File: config.mk
export PLATFORM = ihp-sg13g2
export DESIGN_NAME = mac_accumulator
export DESIGN_NICKNAME = d
export VERILOG_FILES = /design/src/rtl/mac_accumulator.sv
export SDC_FILE = /design/constraint.sdc
export NUM_CORES = 1
export LEC_CHECK = 0
export BUFFER_PORTS_ARGS = -buffer_cell sg13g2_buf_2
export CAP_MARGIN = 20
export CORE_ASPECT_RATIO = 0.9
export CORE_MARGIN = 22
export CORE_UTILIZATION = 60
export DETAILED_ROUTE_END_ITERATION = 10
export PLACE_DENSITY = 0.95
export SETUP_SLACK_MARGIN = 0.05
export SLEW_MARGIN = 10
export SYNTH_ARGS = -nofsm -noshare
export SYNTH_HDL_FRONTEND = slang
export SYNTH_SLANG_ARGS = --single-unit
File: constraint.sdc
create_clock -name clk -period 4.6 [get_ports clk]
set_input_delay 0.46 -clock clk [delete_from_list [all_inputs] [get_ports clk]]
set_output_delay 0.46 -clock clk [all_outputs]
set_load 0.01 [all_outputs]
File: src/rtl/mac_accumulator.sv
// Four-lane unsigned MAC accumulator with per-lane sticky carry flags.
// Counts len products per accumulation, then pulses out_valid for one cycle.
`ifndef MAC_ACC_WIDTH
`define MAC_ACC_WIDTH 32
`endif
`ifndef MAC_SINGLE
`define MAC_SINGLE 2'b00
`endif
`ifndef MAC_DUAL
`define MAC_DUAL 2'b01
`endif
`ifndef MAC_QUAD
`define MAC_QUAD 2'b10
`endif

module mac_accumulator #(
  parameter int ACC_WIDTH = `MAC_ACC_WIDTH,
  parameter int LEN_WIDTH = 8
) (
  input  logic                 clk,
  input  logic                 rst,
  input  logic                 en,
  input  logic                 start,
  input  logic [1:0]           cfg,
  input  logic [LEN_WIDTH-1:0] acc_len,
  input  logic                 in_valid,
  input  logic [ACC_WIDTH-1:0] product0,
  input  logic [ACC_WIDTH-1:0] product1,
  input  logic [ACC_WIDTH-1:0] product2,
  input  logic [ACC_WIDTH-1:0] product3,
  output logic [ACC_WIDTH-1:0] partial0,
  output logic [ACC_WIDTH-1:0] partial1,
  output logic [ACC_WIDTH-1:0] partial2,
  output logic [ACC_WIDTH-1:0] partial3,
  output logic [1:0]           cfg_out,
  output logic                 out_valid,
  output logic                 busy,
  output logic [3:0]           overflow
);

  typedef enum logic {IDLE, ACC} state_t;

  state_t               state_q, state_d;
  logic [LEN_WIDTH-1:0] count_q, count_d;
  logic [LEN_WIDTH-1:0] len_q, len_d;
  logic [LEN_WIDTH-1:0] count_inc;
  logic [1:0]           cfg_q, cfg_d;
  logic [3:0]           ovf_q, ovf_d;
  logic                 out_valid_q, out_valid_d;
  logic [ACC_WIDTH-1:0] part_q [4];
  logic [ACC_WIDTH-1:0] part_d [4];
  logic [ACC_WIDTH-1:0] prod [4];
  logic [ACC_WIDTH:0]   sum [4];

  assign prod[0] = product0;
  assign prod[1] = product1;
  assign prod[2] = product2;
  assign prod[3] = product3;

  // Lanes stay independent; bit ACC_WIDTH is the lane carry-out.
  for (genvar g = 0; g < 4; g++) begin : g_lane
    assign sum[g] = {1'b0, part_q[g]} + {1'b0, prod[g]};
  end

  assign count_inc = count_q + LEN_WIDTH'(1);

  always_comb begin
    state_d     = state_q;
    count_d     = count_q;
    len_d       = len_q;
    cfg_d       = cfg_q;
    ovf_d       = ovf_q;
    out_valid_d = 1'b0;
    part_d      = part_q;
    unique case (state_q)
      IDLE: begin
        if (start) begin
          cfg_d   = cfg;
          len_d   = (acc_len == '0) ? LEN_WIDTH'(1) : acc_len;
          count_d = '0;
          ovf_d   = '0;
          for (int i = 0; i < 4; i++) part_d[i] = '0;
          state_d = ACC;
        end
      end
      ACC: begin
        if (in_valid) begin
          for (int i = 0; i < 4; i++) begin
            part_d[i] = sum[i][ACC_WIDTH-1:0];
            ovf_d[i]  = ovf_q[i] | sum[i][ACC_WIDTH];
          end
          count_d = count_inc;
          if (count_inc == len_q) begin
            state_d     = IDLE;
            out_valid_d = 1'b1;
          end
        end
      end
      default: state_d = IDLE;
    endcase
  end

  always_ff @(posedge clk) begin
    if (rst) begin
      state_q     <= IDLE;
      count_q     <= '0;
      len_q       <= LEN_WIDTH'(1);
      cfg_q       <= `MAC_SINGLE;
      ovf_q       <= '0;
      out_valid_q <= 1'b0;
      for (int i = 0; i < 4; i++) part_q[i] <= '0;
    end else if (en) begin
      state_q     <= state_d;
      count_q     <= count_d;
      len_q       <= len_d;
      cfg_q       <= cfg_d;
      ovf_q       <= ovf_d;
      out_valid_q <= out_valid_d;
      for (int i = 0; i < 4; i++) part_q[i] <= part_d[i];
    end
  end

  assign partial0  = part_q[0];
  assign partial1  = part_q[1];
  assign partial2  = part_q[2];
  assign partial3  = part_q[3];
  assign cfg_out   = cfg_q;
  assign overflow  = ovf_q;
  assign out_valid = out_valid_q;
  assign busy      = (state_q == ACC);

endmodule

File: ihp-sg13g2_excerpts/config.mk
# Some lines of ihp-sg13g2/config.mk
# A value set with ?= is a default, which the design's own settings replace.
export DONT_USE_CELLS += \
sg13g2_lgcp_1 \
sg13g2_sighold \
sg13g2_slgcp_1 \
sg13g2_dfrbp_2
export IO_PLACER_V ?= Metal2
export IO_PLACER_H ?= Metal3
export CORE_MARGIN ?= 17.5
export PLACE_DENSITY ?= 0.65
export MIN_ROUTING_LAYER    ?= Metal2
export MAX_ROUTING_LAYER    ?= Metal5
File: ihp-sg13g2_excerpts/tech.lef
# Some lines of ihp-sg13g2/lef/sg13g2_tech.lef
LAYER Metal1
  TYPE ROUTING ;
  DIRECTION HORIZONTAL ;
  PITCH 0.42 ;
  WIDTH 0.16 ;
END Metal1
LAYER Metal2
  TYPE ROUTING ;
  DIRECTION VERTICAL ;
  PITCH 0.48 ;
  WIDTH 0.20 ;
END Metal2
LAYER Metal3
  TYPE ROUTING ;
  DIRECTION HORIZONTAL ;
  PITCH 0.42 ;
  WIDTH 0.20 ;
END Metal3
LAYER Metal4
  TYPE ROUTING ;
  DIRECTION VERTICAL ;
  PITCH 0.48 ;
  WIDTH 0.20 ;
END Metal4
LAYER Metal5
  TYPE ROUTING ;
  DIRECTION HORIZONTAL ;
  PITCH 0.42 ;
  WIDTH 0.20 ;
END Metal5
# Some lines of ihp-sg13g2/lef/sg13g2_stdcell.lef
SITE CoreSite
  CLASS CORE ;
  SIZE 0.48 BY 3.78 ;
END CoreSite
File: ihp-sg13g2_excerpts/setRC.tcl
# Some lines of ihp-sg13g2/setRC.tcl
# Resistance in kohm and capacitance in pF, per um of wire. Final timing uses extracted values instead.
set_layer_rc -layer Metal2 -resistance 2.53519E-03 -capacitance 1.69121E-04
set_layer_rc -layer Metal3 -resistance 1.54329E-03 -capacitance 1.82832E-04
set_layer_rc -layer Metal4 -resistance 6.31424E-04 -capacitance 1.66454E-04
set_layer_rc -layer Metal5 -resistance 6.84051E-04 -capacitance 8.57431E-05
set_wire_rc -signal -resistance 2.07259E-03 -capacitance 1.73072E-04
set_wire_rc -clock -resistance 2.48603E-03 -capacitance 1.44812E-04
File: ihp-sg13g2_excerpts/cells.lib
/* An excerpt, not the whole library; the values are those that the flow read. It holds, for a
   selection of cell families, the type with the most instances after synthesis (run 1). It also
   covers part of the worst setup path after layout (run 1). Some of that path's arcs have their
   delay table, with only the index points near the path's slews and loads. Of an arc's conditions,
   only those that set its delay on the path are kept. Further tables are examples, with their first
   few index points only. Everything else is left out. */
/* ihp-sg13g2/lib/sg13g2_stdcell_typ_1p20V_25C.lib */
library (sg13g2_stdcell_typ_1p20V_25C) {
  delay_model : table_lookup;
  capacitive_load_unit (1,pf);
  leakage_power_unit : "1pW";
  time_unit : "1ns";
  voltage_unit : "1V";
  input_threshold_pct_fall : 50;
  input_threshold_pct_rise : 50;
  nom_temperature : 25;
  nom_voltage : 1.2;
  output_threshold_pct_fall : 50;
  output_threshold_pct_rise : 50;
  slew_lower_threshold_pct_fall : 20;
  slew_lower_threshold_pct_rise : 20;
  slew_upper_threshold_pct_fall : 80;
  slew_upper_threshold_pct_rise : 80;
  operating_conditions (sg13g2_stdcell_typ_1p20V_25C) {
    process : 1;
    temperature : 25;
    voltage : 1.2;
  }
  power_lut_template (POWER_7x7ds1) {
    variable_1 : input_transition_time;
    variable_2 : total_output_net_capacitance;
  }
  lu_table_template (TIMING_DELAY_7x7ds1) {
    variable_1 : input_net_transition;
    variable_2 : total_output_net_capacitance;
  }
  cell (sg13g2_a21oi_1) {
    area : 9.072;
    cell_leakage_power : 114.477;
    pin (Y) {
      direction : "output";
      function : "!((A1*A2)+B1)";
    }
    pin (A1) {
      direction : "input";
      capacitance : 0.00301392;
      rise_capacitance : 0.00298592;
      fall_capacitance : 0.00304192;
    }
    pin (A2) {
      direction : "input";
      capacitance : 0.00304949;
      rise_capacitance : 0.00309582;
      fall_capacitance : 0.00300316;
    }
    pin (B1) {
      direction : "input";
      capacitance : 0.00287829;
      rise_capacitance : 0.0029488;
      fall_capacitance : 0.00280779;
    }
  }
  cell (sg13g2_a221oi_1) {
    area : 14.5152;
    pin (Y) {
      direction : "output";
      function : "!((A1*A2)+(B1*B2)+C1)";
      timing () {
        related_pin : "B2";
        timing_sense : negative_unate;
        timing_type : combinational;
        when : "(A1 * !A2 * B1 * !C1)";
        cell_rise (TIMING_DELAY_7x7ds1) {
          index_1 ("0.174, 0.3294");
          index_2 ("0.001, 0.0234, 0.039");
          values ( \
            "0.157489, 0.364341, 0.502094", \
            "0.190059, 0.415989, 0.55627" \
          );
        }
      }
    }
    pin (A1) {
      direction : "input";
      capacitance : 0.00296655;
      rise_capacitance : 0.00294125;
      fall_capacitance : 0.00299185;
    }
    pin (A2) {
      direction : "input";
      capacitance : 0.00300247;
      rise_capacitance : 0.00305076;
      fall_capacitance : 0.00295419;
    }
    pin (B1) {
      direction : "input";
      capacitance : 0.00292453;
      rise_capacitance : 0.00291621;
      fall_capacitance : 0.00293285;
    }
    pin (B2) {
      direction : "input";
      capacitance : 0.00302059;
      rise_capacitance : 0.00308525;
      fall_capacitance : 0.00295594;
    }
    pin (C1) {
      direction : "input";
      capacitance : 0.0028559;
      rise_capacitance : 0.00293337;
      fall_capacitance : 0.00277843;
    }
  }
  cell (sg13g2_buf_1) {
    area : 7.2576;
    cell_leakage_power : 110.317;
    pin (X) {
      direction : "output";
      function : "A";
    }
    pin (A) {
      direction : "input";
      capacitance : 0.00226339;
      rise_capacitance : 0.00229273;
      fall_capacitance : 0.00223405;
    }
  }
  cell (sg13g2_dfrbpq_1) {
    area : 48.9888;
    pin (Q) {
      direction : "output";
      function : "IQ";
      timing () {
        related_pin : "CLK";
        timing_sense : non_unate;
        timing_type : rising_edge;
        cell_fall (TIMING_DELAY_7x7ds1) {
          index_1 ("0.0186, 0.0966");
          index_2 ("0.0234, 0.039, 0.0648");
          values ( \
            "0.209118, 0.243731, 0.300859", \
            "0.246853, 0.281603, 0.338701" \
          );
        }
      }
    }
    pin (CLK) {
      direction : "input";
      capacitance : 0.00276968;
      rise_capacitance : 0.00296935;
      fall_capacitance : 0.00253673;
    }
    pin (D) {
      direction : "input";
      capacitance : 0.00141962;
      rise_capacitance : 0.00140953;
      fall_capacitance : 0.00142972;
    }
    pin (RESET_B) {
      direction : "input";
      capacitance : 0.00508666;
      rise_capacitance : 0.00509659;
      fall_capacitance : 0.00507838;
    }
    ff (IQ,IQN) {
      clear : "RESET_B'";
      clocked_on : "CLK";
      next_state : "D";
    }
  }
  cell (sg13g2_nand2_1) {
    area : 7.2576;
    cell_leakage_power : 81.2456;
    pin (Y) {
      direction : "output";
      function : "!(A*B)";
    }
    pin (A) {
      direction : "input";
      capacitance : 0.00288593;
      rise_capacitance : 0.00292764;
      fall_capacitance : 0.00284422;
    }
    pin (B) {
      direction : "input";
      capacitance : 0.00297812;
      rise_capacitance : 0.00309603;
      fall_capacitance : 0.0028602;
    }
  }
  cell (sg13g2_nand4_1) {
    area : 10.8864;
    pin (Y) {
      direction : "output";
      function : "!(A*B*C*D)";
      timing () {
        related_pin : "B";
        timing_sense : negative_unate;
        timing_type : combinational;
        cell_fall (TIMING_DELAY_7x7ds1) {
          index_1 ("0.0186, 0.0966");
          index_2 ("0.001, 0.0234, 0.039");
          values ( \
            "0.0712232, 0.249198, 0.371532", \
            "0.0971045, 0.281225, 0.404159" \
          );
        }
      }
    }
    pin (A) {
      direction : "input";
      capacitance : 0.00287103;
      rise_capacitance : 0.00290247;
      fall_capacitance : 0.00283958;
    }
    pin (B) {
      direction : "input";
      capacitance : 0.00301034;
      rise_capacitance : 0.00310698;
      fall_capacitance : 0.00291369;
    }
    pin (C) {
      direction : "input";
      capacitance : 0.00302907;
      rise_capacitance : 0.00313842;
      fall_capacitance : 0.00291972;
    }
    pin (D) {
      direction : "input";
      capacitance : 0.00299934;
      rise_capacitance : 0.00312127;
      fall_capacitance : 0.00287742;
    }
  }
  cell (sg13g2_nor2_1) {
    area : 7.2576;
    cell_leakage_power : 82.9235;
    pin (Y) {
      direction : "output";
      function : "!(A+B)";
      internal_power () {
        related_pin : "B";
        rise_power (POWER_7x7ds1) {
          index_1 ("0.0186, 0.0966, 0.174");
          index_2 ("0.001, 0.0234");
          values ( \
            "0.00214703, 0.00254861", \
            "0.00206685, 0.00230515", \
            "0.00221496, 0.00228389" \
          );
        }
      }
    }
    pin (A) {
      direction : "input";
      capacitance : 0.00304068;
      rise_capacitance : 0.00301218;
      fall_capacitance : 0.00306918;
    }
    pin (B) {
      direction : "input";
      capacitance : 0.00291906;
      rise_capacitance : 0.00299277;
      fall_capacitance : 0.00284534;
    }
  }
  cell (sg13g2_o21ai_1) {
    area : 9.072;
    cell_leakage_power : 126.64;
    pin (Y) {
      direction : "output";
      function : "!((A1+A2)*B1)";
      timing () {
        related_pin : "B1";
        timing_sense : negative_unate;
        timing_type : combinational;
        when : "(!A1 * A2)";
        cell_rise (TIMING_DELAY_7x7ds1) {
          index_1 ("0.0186, 0.0966");
          index_2 ("0.001, 0.0234");
          values ( \
            "0.0262113, 0.103863", \
            "0.049992, 0.147256" \
          );
        }
      }
      internal_power () {
        related_pin : "B1";
        rise_power (POWER_7x7ds1) {
          index_1 ("0.0186, 0.0966");
          index_2 ("0.001, 0.0234, 0.039");
          values ( \
            "0.00172614, 0.00224959, 0.00224182", \
            "0.00156982, 0.00200902, 0.00204874" \
          );
        }
      }
    }
    pin (A1) {
      direction : "input";
      capacitance : 0.00337155;
      rise_capacitance : 0.00346418;
      fall_capacitance : 0.00327892;
    }
    pin (A2) {
      direction : "input";
      capacitance : 0.0033406;
      rise_capacitance : 0.00352754;
      fall_capacitance : 0.00315366;
    }
    pin (B1) {
      direction : "input";
      capacitance : 0.00320963;
      rise_capacitance : 0.00329962;
      fall_capacitance : 0.00311964;
    }
  }
  cell (sg13g2_or3_1) {
    area : 12.7008;
    pin (X) {
      direction : "output";
      function : "(A+B+C)";
      timing () {
        related_pin : "B";
        timing_sense : positive_unate;
        timing_type : combinational;
        cell_rise (TIMING_DELAY_7x7ds1) {
          index_1 ("0.0966, 0.174, 0.3294");
          index_2 ("0.001, 0.0234, 0.039");
          values ( \
            "0.100845, 0.168181, 0.211721", \
            "0.126526, 0.195142, 0.23864", \
            "0.163857, 0.234807, 0.278529" \
          );
        }
      }
    }
    pin (A) {
      direction : "input";
      capacitance : 0.00259423;
      rise_capacitance : 0.00260481;
      fall_capacitance : 0.00258366;
    }
    pin (B) {
      direction : "input";
      capacitance : 0.00252763;
      rise_capacitance : 0.00256438;
      fall_capacitance : 0.00249088;
    }
    pin (C) {
      direction : "input";
      capacitance : 0.00240308;
      rise_capacitance : 0.00249939;
      fall_capacitance : 0.00230678;
    }
  }
  cell (sg13g2_xnor2_1) {
    area : 14.5152;
    pin (Y) {
      direction : "output";
      function : "!(A^B)";
      timing () {
        related_pin : "B";
        timing_sense : positive_unate;
        timing_type : combinational;
        when : "A";
        cell_fall (TIMING_DELAY_7x7ds1) {
          index_1 ("0.0186, 0.0966");
          index_2 ("0.001, 0.0234");
          values ( \
            "0.0719399, 0.16319", \
            "0.103958, 0.197621" \
          );
        }
      }
    }
    pin (A) {
      direction : "input";
      capacitance : 0.00562179;
      rise_capacitance : 0.00565498;
      fall_capacitance : 0.0055886;
    }
    pin (B) {
      direction : "input";
      capacitance : 0.00508831;
      rise_capacitance : 0.00510961;
      fall_capacitance : 0.00506701;
    }
  }
}
# After elaboration in Yosys (flattened, before gate mapping)
# Cells that the tools add are included.
[totals]
wordCells = 43
out_inout_bits = 136
ff_bits = 152
[classes]
bitwise = 5
n_mux = 17
n_eq_ne = 3
reduce_logical = 3
add_sub_neg = 5
[ops]
columns = ["operator", "n"]
rows = [
  ["$mux W128", 2],
  ["$pmux W128 S2", 1],
  ["$add A32 B32 Y33", 4],
  ["$mux W8", 3],
  ["$pmux W8 S2", 1],
  ["$add A8 B1 Y8 const B", 1],
  ["$eq A8 B8 Y1", 1],
  ["$logic_not A8 Y1", 1],
  ["$mux W4", 2],
  ["$pmux W4 S2", 1],
  ["$mux W1", 6],
  ["$reduce_and A3 Y1", 2],
  ["$ne A2 B2 Y1 const B", 2],
  ["$or A1 B1 Y1", 4],
  ["$pmux W1 S2", 1],
  ["$not A1 Y1", 1],
]

# Logic depth before layout (Yosys ltp)
# Gate-level depths: netlist (run 1).
[depth]
depth_word = 5
mapped_depth = 19

# Worst setup path after synthesis (run 1)
# No wires, ideal clock.
[synth_path]
path_kind = "input to register"
from = "input product3[2]"
to = "register part_q (netlist bit partial3[21])"
setup_ps = 128
required_time_ps = 4472
path_slack_ps = 2173
arrival_time_ps = 2299
n_path_buf = 5
stages = 19
path_cell_list = "buf_4 and2_1 buf_1 o21ai_1 nand4_1 buf_2 a221oi_1 o21ai_1 buf_4 o21ai_1 nand3_1 a21oi_2 o21ai_1 buf_2 a21oi_1 a21oi_1 xnor2_1 or3_1 o21ai_1"
[synth_between]
elab_chain_len = 3
[synth_lines]
columns = ["item", "line_no", "source"]
rows = [
  ["from (decl)", "30", "input logic [ACC_WIDTH-1:0] product3,"],
  ["$add A32 B32 Y33", "62", "assign sum[g] = {1'b0, part_q[g]} + {1'b0, prod[g]};"],
  ["$mux W128", "87", "if (in_valid) begin"],
  ["$pmux W128 S2", "75", "unique case (state_q)"],
  ["to (decl)", "50", "logic [ACC_WIDTH-1:0] part_q [4];"],
]
# No other way between the ends. The select of a mux whose other input is x is not followed.
# A chain may end at the register's enable or synchronous reset.

# Worst setup path after layout (run 1)
[layout_path]
from = "register part_q (netlist bit partial3[1])"
to = "register part_q (netlist bit partial3[21])"
[layout_between]
elab_chain_len = 3
[layout_lines]
columns = ["item", "line_no"]
rows = [
  ["$add A32 B32 Y33", "62"],
  ["$mux W128", "87"],
  ["$pmux W128 S2", "75"],
]
# No other way between the ends. The select of a mux whose other input is x is not followed.

# Use of the excerpt's cells after synthesis (run 1)
[synth_cell_usage]
columns = ["lib_cell", "n", "area_um2"]
rows = [
  ["nor2_1", 270, 1959.6],
  ["buf_1", 244, 1770.9],
  ["o21ai_1", 204, 1850.7],
  ["nand2_1", 180, 1306.4],
  ["a21oi_1", 159, 1442.4],
  ["dfrbpq_1", 152, 7446.3],
  ["xnor2_1", 73, 1059.6],
  ["a221oi_1", 32, 464.5],
  ["nand4_1", 21, 228.6],
  ["or3_1", 13, 165.1],
  ["types not in the excerpt (27)", 665, 7207.1],
  ["all cells", 2013, 24901.1],
]

# Slew, load and delay along the final worst setup path (run 1)
# With extracted wires. A load is pins plus wire; the timer also models wire resistance, so a delay can differ from the table's value at that load.
[layout_launch]
path_kind = "register to register"
launch_clk_at_ns = 0.3652
[layout_path_arcs]
columns = ["lib_cell", "arc", "edge_in_out", "input_wire_delay_ns", "in_slew_ns", "fanout", "output_load_pF", "cell_delay_ns", "t_out_ns"]
rows = [
  ["dfrbpq_1", "CLK to Q", "rise to fall", 0.0000, 0.0255, 5, 0.0290, 0.2244, 0.5896],
  ["a22oi_1", "A1 to Y", "fall to rise", 0.0007, 0.0944, 3, 0.0114, 0.1449, 0.7352],
  ["or3_1", "B to X", "rise to rise", 0.0001, 0.1306, 2, 0.0073, 0.1312, 0.8665],
  ["nand4_1", "B to Y", "rise to fall", 0.0001, 0.0422, 5, 0.0272, 0.2880, 1.1546],
  ["a221oi_1", "B2 to Y", "fall to rise", 0.0006, 0.3185, 3, 0.0166, 0.3437, 1.4990],
  ["o21ai_1", "A1 to Y", "rise to fall", 0.0004, 0.2842, 4, 0.0230, 0.2380, 1.7374],
  ["o21ai_1", "A2 to Y", "fall to rise", 0.0004, 0.1773, 3, 0.0170, 0.2372, 1.9750],
  ["nand3_1", "C to Y", "rise to fall", 0.0004, 0.2106, 2, 0.0114, 0.1774, 2.1527],
  ["a21oi_2", "A2 to Y", "fall to rise", 0.0001, 0.1267, 2, 0.0146, 0.1277, 2.2805],
  ["o21ai_1", "A2 to Y", "rise to fall", 0.0002, 0.0906, 4, 0.0198, 0.1490, 2.4297],
  ["a21oi_1", "A2 to Y", "fall to rise", 0.0002, 0.1363, 2, 0.0089, 0.1419, 2.5718],
  ["a21oi_1", "A2 to Y", "rise to fall", 0.0001, 0.1055, 1, 0.0067, 0.1015, 2.6733],
  ["xnor2_1", "B to Y", "fall to fall", 0.0001, 0.0649, 2, 0.0078, 0.1191, 2.7925],
  ["or3_1", "C to X", "fall to fall", 0.0001, 0.0665, 1, 0.0036, 0.1391, 2.9316],
  ["o21ai_1", "B1 to Y", "fall to rise", 0.0000, 0.0358, 1, 0.0016, 0.0337, 2.9654],
]
[layout_path_end]
arrival_time_ns = 2.9654
required_time_ns = 4.8435
path_slack_ns = 1.8782

==> summary.md, run 1 <==
| Metric | Value |
|---|---|
| Total negative slack | `0 ps` |
| Unique masters post-synth | `37` |
| Slew of the pin with the lowest slew margin | `approximately 480 ps` |
| Vias/cell | `~6.4` |
| Failing checks | `max-fanout violations` |
| Top post-synthesis cells by area | `dfrbpq_1, nor2_1, o21ai_1` |
| Nets@finish | `around 2.4k` |
| IO Port Bufs | `278` |
| Die ar. | `about 60000 µm²` |
| Iteration-0 DRC Markers | `1435` |
| Most numerous cell on the critical path | `o21ai_1` |
| Fin area | `approximately 28000 µm²` |
| P&R area growth vs syn | `13.4%` |
| Htree depth | `5` |
| Max-fanout violation count | `1` |
| Syn avg cell area | `about 12 µm²` |
| CTS tree | `built` |
| Critical Path Start Type | `flop` |
| Vias in the first global route | `roughly 14k` |
| Die X | `between 200 and 300 µm` |
| Synth cell count leaders | `nor2_1, buf_1, o21ai_1` |
| Status | `complete, but fails checks` |
| Gpl congestion | `around 0.57` |
| Syn Std Cell Area | `around 25000 µm²` |
| Minimum clock period | `about 2700 ps` |
| FF+latch count, synth | `approximately 150` |
| Leading area contributor after synthesis | `dfrbpq_1` |
| Fin. Hold Viols | `0` |
| Worst flop-to-flop path startpoint | `partial3[1]` |
| R2R Setup Slk | `around 1900 ps` |
| Max clock buf depth | `3` |
| Max-Cap Viols | `0` |
| Post-CTS sizing | `0` |
| Clock Sinks | `~150` |
| Worst EP required | `between 4000 and 5000 ps` |
| Setup crit start | `partial3[1]` |
| # DRC | `0` |
| Crit share post-route | `0.592` |
| Cts hold-fix bufs | `0` |
| CP max FO | `5` |
| Ports | `around 280` |
| Most used flip-flop cell after synthesis | `dfrbpq_1` |
| Mapped Cells | `a little over 2k` |
| RSZ-0062 raised after global routing | `no` |
| First-pass GRT wire length | `between 90000 and 100000 µm` |
| Dpl hpwl | `47800 µm` |
| Post-CTS Setup Bufs | `0` |
| GRT Total Usage | `0.127` |
| CP bufs+invs | `0` |
| Leak | `0.934 µW` |
| Most common cell in the netlist | `nor2_1` |
| WP data arrival | `approximately 3000 ps` |
| DRT Pass-1 Iters | `5` |
| Initial Util | `0.614` |
| VDD IR max | `approximately 6.4 mV` |
| Clock root cell | `buf_8` |
| Area occupied by multi-input gates | `roughly 15000 µm²` |
| Syn. warnings | `1` |
| Layout cell share with drive strength beyond 1 | `0.150` |
| WS Path Type | `flop to flop` |
| Hold path start | `cfg[1]` |
| F_max | `367 MHz` |
| GR Overflow Total | `0` |
| Worst path slowest cell | `a221oi_1` |
| Area post-placement | `approximately 27000 µm²` |
| Critical path's largest stage delay | `roughly 340 ps` |
| Top cell type's share of synthesized area | `0.299` |
| Via count | `~15k` |
| N_taps | `0` |
| Register area share after synthesis | `0.299` |
| CTS buffer count | `slightly below 50` |
| Post-route clock skew | `5.76 ps` |
| Core Footprint | `approximately 41000 µm²` |
| Worst hold path type | `input pin to flop` |
| Filler cells | `2001` |
| Initial antenna violation count | `0` |
| Antenna cells | `0` |
| Setup crit end kind | `flop` |
| Setup violators final | `0` |
| Clk Latency, worst-skew pair | `370 ps` |
| CP top delay family | `compound AO/OA/AOI/OAI gates` |
| Max Slew Vio Count | `0` |
| Wire per inst | `approximately 26 µm` |
| FP Rows | `50` |
| Post-route antenna net violation count | `0` |
| CP Cell Sequence | `a22oi_1 -> or3_1 -> nand4_1 -> a221oi_1 -> o21ai_1 -> o21ai_1 -> nand3_1 -> a21oi_2 -> o21ai_1 -> a21oi_1 -> a21oi_1 -> xnor2_1 -> or3_1 -> o21ai_1` |
| Pin count of the biggest net entering global routing | `17` |
| Worst rel slew slack | `0.807` |
| Register Area | `7450 µm²` |
| Die Span Y | `around 240 µm` |
| WL final | `between 60000 and 70000 µm` |
| Pwr Density | `between 100 and 150 nW/µm²` |
| Clock-pin slew on the worst setup and hold paths | `30 ps` |
-- logic make-up (layout without fill, tap and decap cells) --
| group | Yosys count | count (layout) | share of synthesized area |
|---|---|---|---|
| flops | 152 | 152 | 0.299 |
| simple gates | 802 | 802 | 0.274 |
| compound gates | 557 | 557 | 0.227 |
| xor+xnor | 138 | 138 | 0.0804 |
| mux | 6 | 6 | 0.00437 |
| buf+inv | 357 | 494 | 0.115 |
| other cells | 1 | 152 | 0.000291 |
-- final cells by class --
cell class | instances | area share
Clock inverter | 8 | 0.00154
Multi-Input combinational cell | 1503 | 0.517
Timing Repair Buffer | 365 | 0.112
Clock buffer | 49 | 0.0533
Inverter | 72 | 0.0139
Tie cell | 152 | 0.0391
Sequential cell | 152 | 0.264
-- worst paths after layout --
check / end / depth (start not counted)
min: cfg_out[1] / 3
max reg2reg: partial3[21] / 14
min reg2reg: cfg_out[0] / 2
max: partial3[21] / 14
-- per-stage QoR --
stage | hold WS (ps) | util | setup WS (ps) | cells | power, µW
after global placement | 288 | 0.658 | 1770 | 2244 | 2250
after detailed placement | 292 | 0.658 | 1680 | 2244 | 2270
final | 261 | 0.696 | 1880 | 2301 | 3800
after CTS | 233 | 0.696 | 1940 | 2301 | 3800
after floorplan | 286 | - | 2170 | 2164 | 2160
after global routing | 238 | 0.696 | 1670 | 2301 | 3920
-- layout by cell type (no fill, tap or decap) --
cell type    n
buf_16      16
buf_2      278
mux2_1       6
a221oi_1    32
tiehi      152
a21oi_1    159
nor2b_1     22
xnor2_1     73
a21o_1      68
a22oi_1     88
or2_2        5
nor2_1     270
nor4_1      15
and2_1      51
dfrbpq_1   152
nor2_2       1
buf_1       87
nor3_2       2
or3_2        2
a21oi_2      6
or3_1       13
or4_1        4
and3_1      11
and4_1       5
o21ai_1    204
nor4_2       2
nand3_1     34
or2_1       43
nand2_2      1
buf_8       33
inv_1       80
nor3_1      63
nand2_1    180
nand2b_1    32
nand3b_1    25
xor2_1      65
nand4_1     21
-- report_power, final --
group          total [µW]  switching [µW]  internal, µW
registers            1860            27.9          1830
clock network        1530             491          1040
logic                 416             257           159
total                3800             776          3020
-- layer usage --
layer   wire length [µm]  part of all wire  up-vias  track usage
Metal5                55           0.00091        -            0
Metal3             24700              0.41      727        0.181
Metal2             31300              0.52     6607        0.339
Metal1                 -                 -     7269            -
Metal4              4260             0.071       10      0.00490
-- sequential cells by signal (all words and copies together), names as in the netlist, 2 cells and up --
| signal | cells |
|---|---|
| partial0 | 32 |
| partial3 | 32 |
| partial2 | 32 |
| partial1 | 32 |
| len_q | 8 |
| overflow | 4 |
| count_q | 8 |
| cfg_out | 2 |
-- tightest hold or removal path, cell delays in order --
cell,delay [ps]
buf_2,60
nand2_1,30
a21oi_1,50
No activity file was read; power rests on OpenSTA's default activity.
==> run 2, diff against run 1 <==
Settings changed: CORE_UTILIZATION 60 to 53, PLACE_DENSITY 0.95 to 0.89.
Clock period 4.6 ns to 2.5 ns, I/O delays scaled along.
==> summary.md, run 2 (synthesized netlist as in run 1, its figures left out) <==
| Metric | Value |
|---|---|
| Status | `complete, but fails checks` |
| Failing checks | `max-fanout violations` |
| CP Cell Sequence | `a22oi_1 -> o21ai_1 -> buf_2 -> a221oi_1 -> nor4_2 -> o21ai_1 -> buf_2 -> nor2b_2 -> a21o_1 -> a21oi_2 -> o21ai_1 -> a21oi_2 -> o21ai_1 -> a221oi_1 -> a221oi_1 -> a21oi_1` |
| DRT Pass-1 Iters | `5` |
| WP data arrival | `2690 ps` |
| Leak | `1.26 µW` |
| IO Port Bufs | `between 200 and 300` |
| Htree depth | `5` |
| Die ar. | `just under 70000 µm²` |
| Area post-placement | `between 20000 and 30000 µm²` |
| First-pass GRT wire length | `91600 µm` |
| Max-fanout violation count | `1` |
| Switch Pwr | `1430 µW` |
| Worst path slowest cell | `a221oi_1` |
| R2R Setup Slk | `between 40 and 50 ps` |
| Die X | `around 270 µm` |
| # DRC | `0` |
| RSZ-0062 raised after global routing | `yes` |
| Post-route clock skew | `5.95 ps` |
| CTS buffer count | `a little under 50` |
| Worst r2r path cells | `16` |
| Slew of the pin with the lowest slew margin | `428 ps` |
| Metal2 wire length | `about 32000 µm` |
| Layout cell share with drive strength beyond 1 | `0.169` |
| FP Rows | `54` |
| Antenna cells | `0` |
| WS Path Type | `flop to flop` |
| Switching share of power | `0.204` |
| Iteration-0 DRC Markers | `between 1k and 1.5k` |
| GRT Total Usage | `0.113` |
| Power Internal | `5580 µW` |
| Pin count of the biggest net entering global routing | `17` |
| Most numerous cell on the critical path | `o21ai_1` |
| Setup crit end kind | `flop` |
| CP max FO | `5` |
| Setup violators final | `0` |
| R2r endpoint | `partial2[25]` |
| GR Overflow Total | `0` |
| Power, Total | `roughly 7000 µW` |
| Die Span Y | `250 µm` |
| Clock-pin slew on the worst setup and hold paths | `30 ps` |
| Final cell count without fillers | `around 2.4k` |
| Gpl congestion | `approximately 0.57` |
| Wire per inst | `around 26 µm` |
| Combinational share of power | `0.112` |
| Cts hold-fix bufs | `0` |
| Vias/cell | `6.23` |
| Hold path start | `cfg[0]` |
| Initial antenna violation count | `0` |
| Critical Path Start Type | `flop` |
| Crit share post-route | `0.981` |
| F_max | `slightly above 400 MHz` |
| Post-route antenna net violation count | `0` |
| WL final | `a little over 60000 µm` |
| Critical path's largest stage delay | `roughly 210 ps` |
| Hold EP | `cfg_out[0]` |
| VDD IR max | `6.79 mV` |
| Nets@finish | `2503` |
| Via count | `~15k` |
| Fin area | `between 20000 and 30000 µm²` |
| Dpl hpwl | `~48000 µm` |
| Worst rel slew slack | `0.829` |
| Initial Util | `0.535` |
| Placed instance count | `2269` |
| Max Slew Vio Count | `0` |
| WL Metal3 | `between 20000 and 30000 µm` |
| Commonest non-fill, non-tap cell in the layout | `buf_2` |
| Core Footprint | `around 47000 µm²` |
| Clk Latency, worst-skew pair | `roughly 370 ps` |
| Fin. Hold Viols | `0` |
| Most frequent cells in the layout | `buf_2, nor2_1, o21ai_1` |
| Max-Cap Viols | `0` |
| Worst hold path type | `input pin to flop` |
| Ports | `approximately 280` |
| Hold slack final | `65.5 ps` |
| Pwr Density | `about 240 nW/µm²` |
| Worst EP required | `between 2000 and 3000 ps` |
| Max clock buf depth | `3` |
| Worst flop-to-flop path startpoint | `partial2[1]` |
| Vias in the first global route | `13.6k` |
| Total negative slack | `0 ps` |
| Routed wl Metal4 | `approximately 3800 µm` |
| Clock root cell | `buf_8` |
| P&R area growth vs syn | `16.2%` |
| CTS tree | `built` |
| Sequential Power Share | `0.488` |
| Hold Crit Depth | `3` |
| Clock Power Share | `0.400` |
| N_taps | `0` |
| Minimum clock period | `~2500 ps` |
| Clock Sinks | `about 150` |
==> run 2: cell types whose count changed in the layout (fill, tap and decap cells not counted), moves of 3 or more <==
cell / previous run / this run
buf_1: 87 / 139
nor4_2: 2 / 9
nor3_1: 63 / 60
a21oi_1: 159 / 148
dfrbpq_1: 152 / 137
buf_2: 278 / 291
nor4_1: 15 / 8
a21oi_2: 6 / 17
nor3_2: 2 / 5
dfrbpq_2: 0 / 15
==> run 2: what timing repair did <==
| action | 4_1_cts | 5_1_grt |
|---|---|---|
| endpoints found under the setup margin | 6 | 29 |
| pin swaps | 2 | 66 |
| setup buffers | 3 | 39 |
| gates resized for setup | 2 | 45 |
==> run 2: layout make-up <==
type	count	area, µm²
Clock buffer	49	1500
Clock inverter	8	43.5
Fill cell	2486	17600
Inverter	72	392
Multi-Input combinational cell	1503	14800
Sequential cell	152	7470
Tie cell	152	1100
Timing Repair Buffer	430	3650
==> run 2: power groups by stage <==
| stage | combinational, µW | clock (µW) | sequential, µW |
|---|---|---|---|
| floorplan | 553 | 0 | 3420 |
| global placement | 717 | 0 | 3440 |
| detailed placement | 749 | 0 | 3440 |
| CTS | 755 | 2820 | 3420 |
| global route | 861 | 2940 | 3420 |
| finish | 782 | 2800 | 3420 |
==> run 2: stage by stage <==
step / worst slack, ps / utilization
after floorplan: 283 / -
after global placement: -25.0 / 0.577
after detailed placement: -88.1 / 0.577
after CTS: 34.7 / 0.612
after global routing: -84.4 / 0.622
final: 48.6 / 0.622
==> run 2: worst max path at each step <==
stage                      startpoint  cells after the start            to  slack, ps
after floorplan           product3[2]                     19  partial3[21]        280
after global placement    product0[0]                     17  partial0[30]        -30
after detailed placement  product2[1]                     16  partial2[25]        -90
after CTS                 partial2[1]                     16  partial2[25]         30
after global routing      partial2[1]                     16  partial2[25]        -80
final                     partial2[1]                     16  partial2[25]         50
==> run 2: layer usage <==
metal	up-vias	GRT usage	part of all wire
Metal4	18	0.00327	0.062
Metal2	6668	0.293	0.52
Metal3	672	0.170	0.41
Metal1	7385	-	-
Metal5	-	0	0.0018
==> run 2: critical path: cells and delay by family, from the launching register on <==
kind	cells	cell delay [ps]
flip-flops	1	200
buffers and inverters	2	230
AND/OR/NAND/NOR	2	240
AO/OA/AOI/OAI	12	1650
==> run 3, diff against run 2 <==
Settings changed: BUFFER_PORTS_ARGS -buffer_cell sg13g2_buf_2 to -buffer_cell sg13g2_buf_4.
==> summary.md, run 3 (synthesized netlist as in run 1, its figures left out) <==
| Metric | Value |
|---|---|
| Worst slack at placement | `-130 ps` |
| Vias in the first global route | `13.5k` |
| Worst path slowest cell | `nor4_2` |
| Placed instance count | `~2.3k` |
| Htree depth | `5` |
| Fin. Hold Viols | `0` |
| Post-route clock skew | `4.57 ps` |
| CP Cell Sequence | `a22oi_1 -> o21ai_1 -> buf_2 -> a221oi_1 -> nor4_2 -> o21ai_1 -> a221oi_1 -> o21ai_1 -> a221oi_1 -> buf_1 -> o21ai_1 -> a21oi_1 -> a21oi_2 -> xnor2_1 -> nand2b_1 -> a21oi_2` |
| WS Path Type | `flop to flop` |
| Failing checks | `max-fanout violations` |
| Clock root cell | `buf_8` |
| Gpl congestion | `~0.57` |
| Setup crit end kind | `flop` |
| Pin count of the biggest net entering global routing | `17` |
| Max-Cap Viols | `0` |
| Cts hold-fix bufs | `0` |
| Critical Path Start Type | `flop` |
| Clock Sinks | `between 150 and 200` |
| P&R area growth vs syn | `22.3%` |
| Fin area | `30500 µm²` |
| Slew of the pin with the lowest slew margin | `slightly below 500 ps` |
| Vias/cell | `just over 6` |
| Wire per inst | `26.1 µm` |
| Via count | `14.6k` |
| Hold slack final | `59.9 ps` |
| WL final | `just over 60000 µm` |
| Pwr Density | `approximately 230 nW/µm²` |
| Post-route antenna net violation count | `0` |
| Initial Util | `0.535` |
| Most numerous cell on the critical path | `o21ai_1` |
| Total negative slack | `0 ps` |
| Die X | `between 200 and 300 µm` |
| CP top delay family | `compound AO/OA/AOI/OAI gates` |
| Die Span Y | `250 µm` |
| Clk Latency, worst-skew pair | `370 ps` |
| Max Slew Vio Count | `0` |
| Core Footprint | `46500 µm²` |
| Leak | `between 1 and 1.5 µW` |
| Setup violators final | `0` |
| CP bufs+invs | `2` |
| Area post-placement | `approximately 28000 µm²` |
| Commonest non-fill, non-tap cell in the layout | `buf_4` |
| Clock-pin slew on the worst setup and hold paths | `~30 ps` |
| Ports | `about 280` |
| IO Port Bufs | `278` |
| Dpl hpwl | `49100 µm` |
| Worst rel slew slack | `0.805` |
| GR Overflow Total | `0` |
| CTS buffer count | `49` |
| Most frequent cells in the layout | `buf_4, nor2_1, o21ai_1` |
| Layout cell share with drive strength beyond 1 | `0.171` |
| Worst hold path type | `input pin to flop` |
| Die ar. | `slightly below 70000 µm²` |
| FP Rows | `between 50 and 60` |
| GRT Total Usage | `0.115` |
| VDD IR max | `about 37 mV` |
| Nets@finish | `~2.5k` |
| DRT Pass-1 Iters | `5` |
| Worst Setup Slack, final | `approximately 44 ps` |
| N_taps | `0` |
| Crit share post-route | `0.983` |
| Iteration-0 DRC Markers | `about 1.2k` |
| Antenna cells | `0` |
| # DRC | `0` |
| Max clock buf depth | `3` |
| First-pass GRT wire length | `between 90000 and 100000 µm` |
| Minimum clock period | `roughly 2500 ps` |
| CP max FO | `5` |
| Max-fanout violation count | `1` |
| Worst EP required | `between 2000 and 3000 ps` |
| Final cell count without fillers | `2365` |
| F_max | `roughly 400 MHz` |
| Filler cells | `around 2.4k` |
| Status | `complete, but fails checks` |
| Initial antenna violation count | `0` |
| WP data arrival | `approximately 2700 ps` |
| Critical path's largest stage delay | `between 200 and 300 ps` |
| RSZ-0062 raised after global routing | `yes` |
| CTS tree | `built` |
## run 3: final timing paths
kind          startpoint            to  slack (ps)  cells past startpoint
max reg2reg  partial2[1]  partial2[16]          40                     16
min                  rst  partial2[22]          60                      2
min reg2reg   cfg_out[1]    cfg_out[1]         310                      2
max          partial2[1]  partial2[16]          40                     16
## run 3: cell type report
type | count | area, µm² | share of cell area
Timing Repair Buffer | 429 | 5170 | 0.170
Clock buffer | 49 | 1500 | 0.0494
Tie cell | 152 | 1100 | 0.0362
Sequential cell | 152 | 7480 | 0.246
Multi-Input combinational cell | 1503 | 14800 | 0.485
Inverter | 72 | 392 | 0.0129
Clock inverter | 8 | 43.5 | 0.00143
## run 3: what timing repair did
item,in CTS,in global routing
endpoints found under the setup margin,6,34
setup buffers,3,39
pin swaps,3,70
gates resized for setup,1,49
## run 3: worst register-to-register path: stages, from the launching register on
cell and delay (ps):
dfrbpq_2 200, a22oi_1 90, o21ai_1 110, buf_2 120, a221oi_1 110, nor4_2 260, o21ai_1 180, a221oi_1 230
o21ai_1 140, a221oi_1 230, buf_1 120, o21ai_1 100, a21oi_1 120, a21oi_2 50, xnor2_1 120, nand2b_1 110
a21oi_2 60
## run 3: routing by layer
layer / routed length, µm / GRT usage / up-vias / part of all wire
Metal5: 72 / 0 / - / 0.0012
Metal4: 3860 / 0.00379 / 8 / 0.062
Metal3: 25500 / 0.172 / 653 / 0.41
Metal2: 32400 / 0.296 / 6505 / 0.52
Metal1: - / - / 7385 / -
## run 3: power breakdown
part           internal [µW]  switching [µW]  total (µW)
clock network           1910             890        2800
logic                    370             482         853
registers               3370            51.5        3420
## run 3: metrics by stage
stage	total power, µW	utilization
2_1_floorplan	3980	-
3_3_place_gp	4230	0.610
3_5_place_dp	4260	0.610
4_1_cts	7060	0.644
5_1_grt	7300	0.654
6_report	7070	0.654
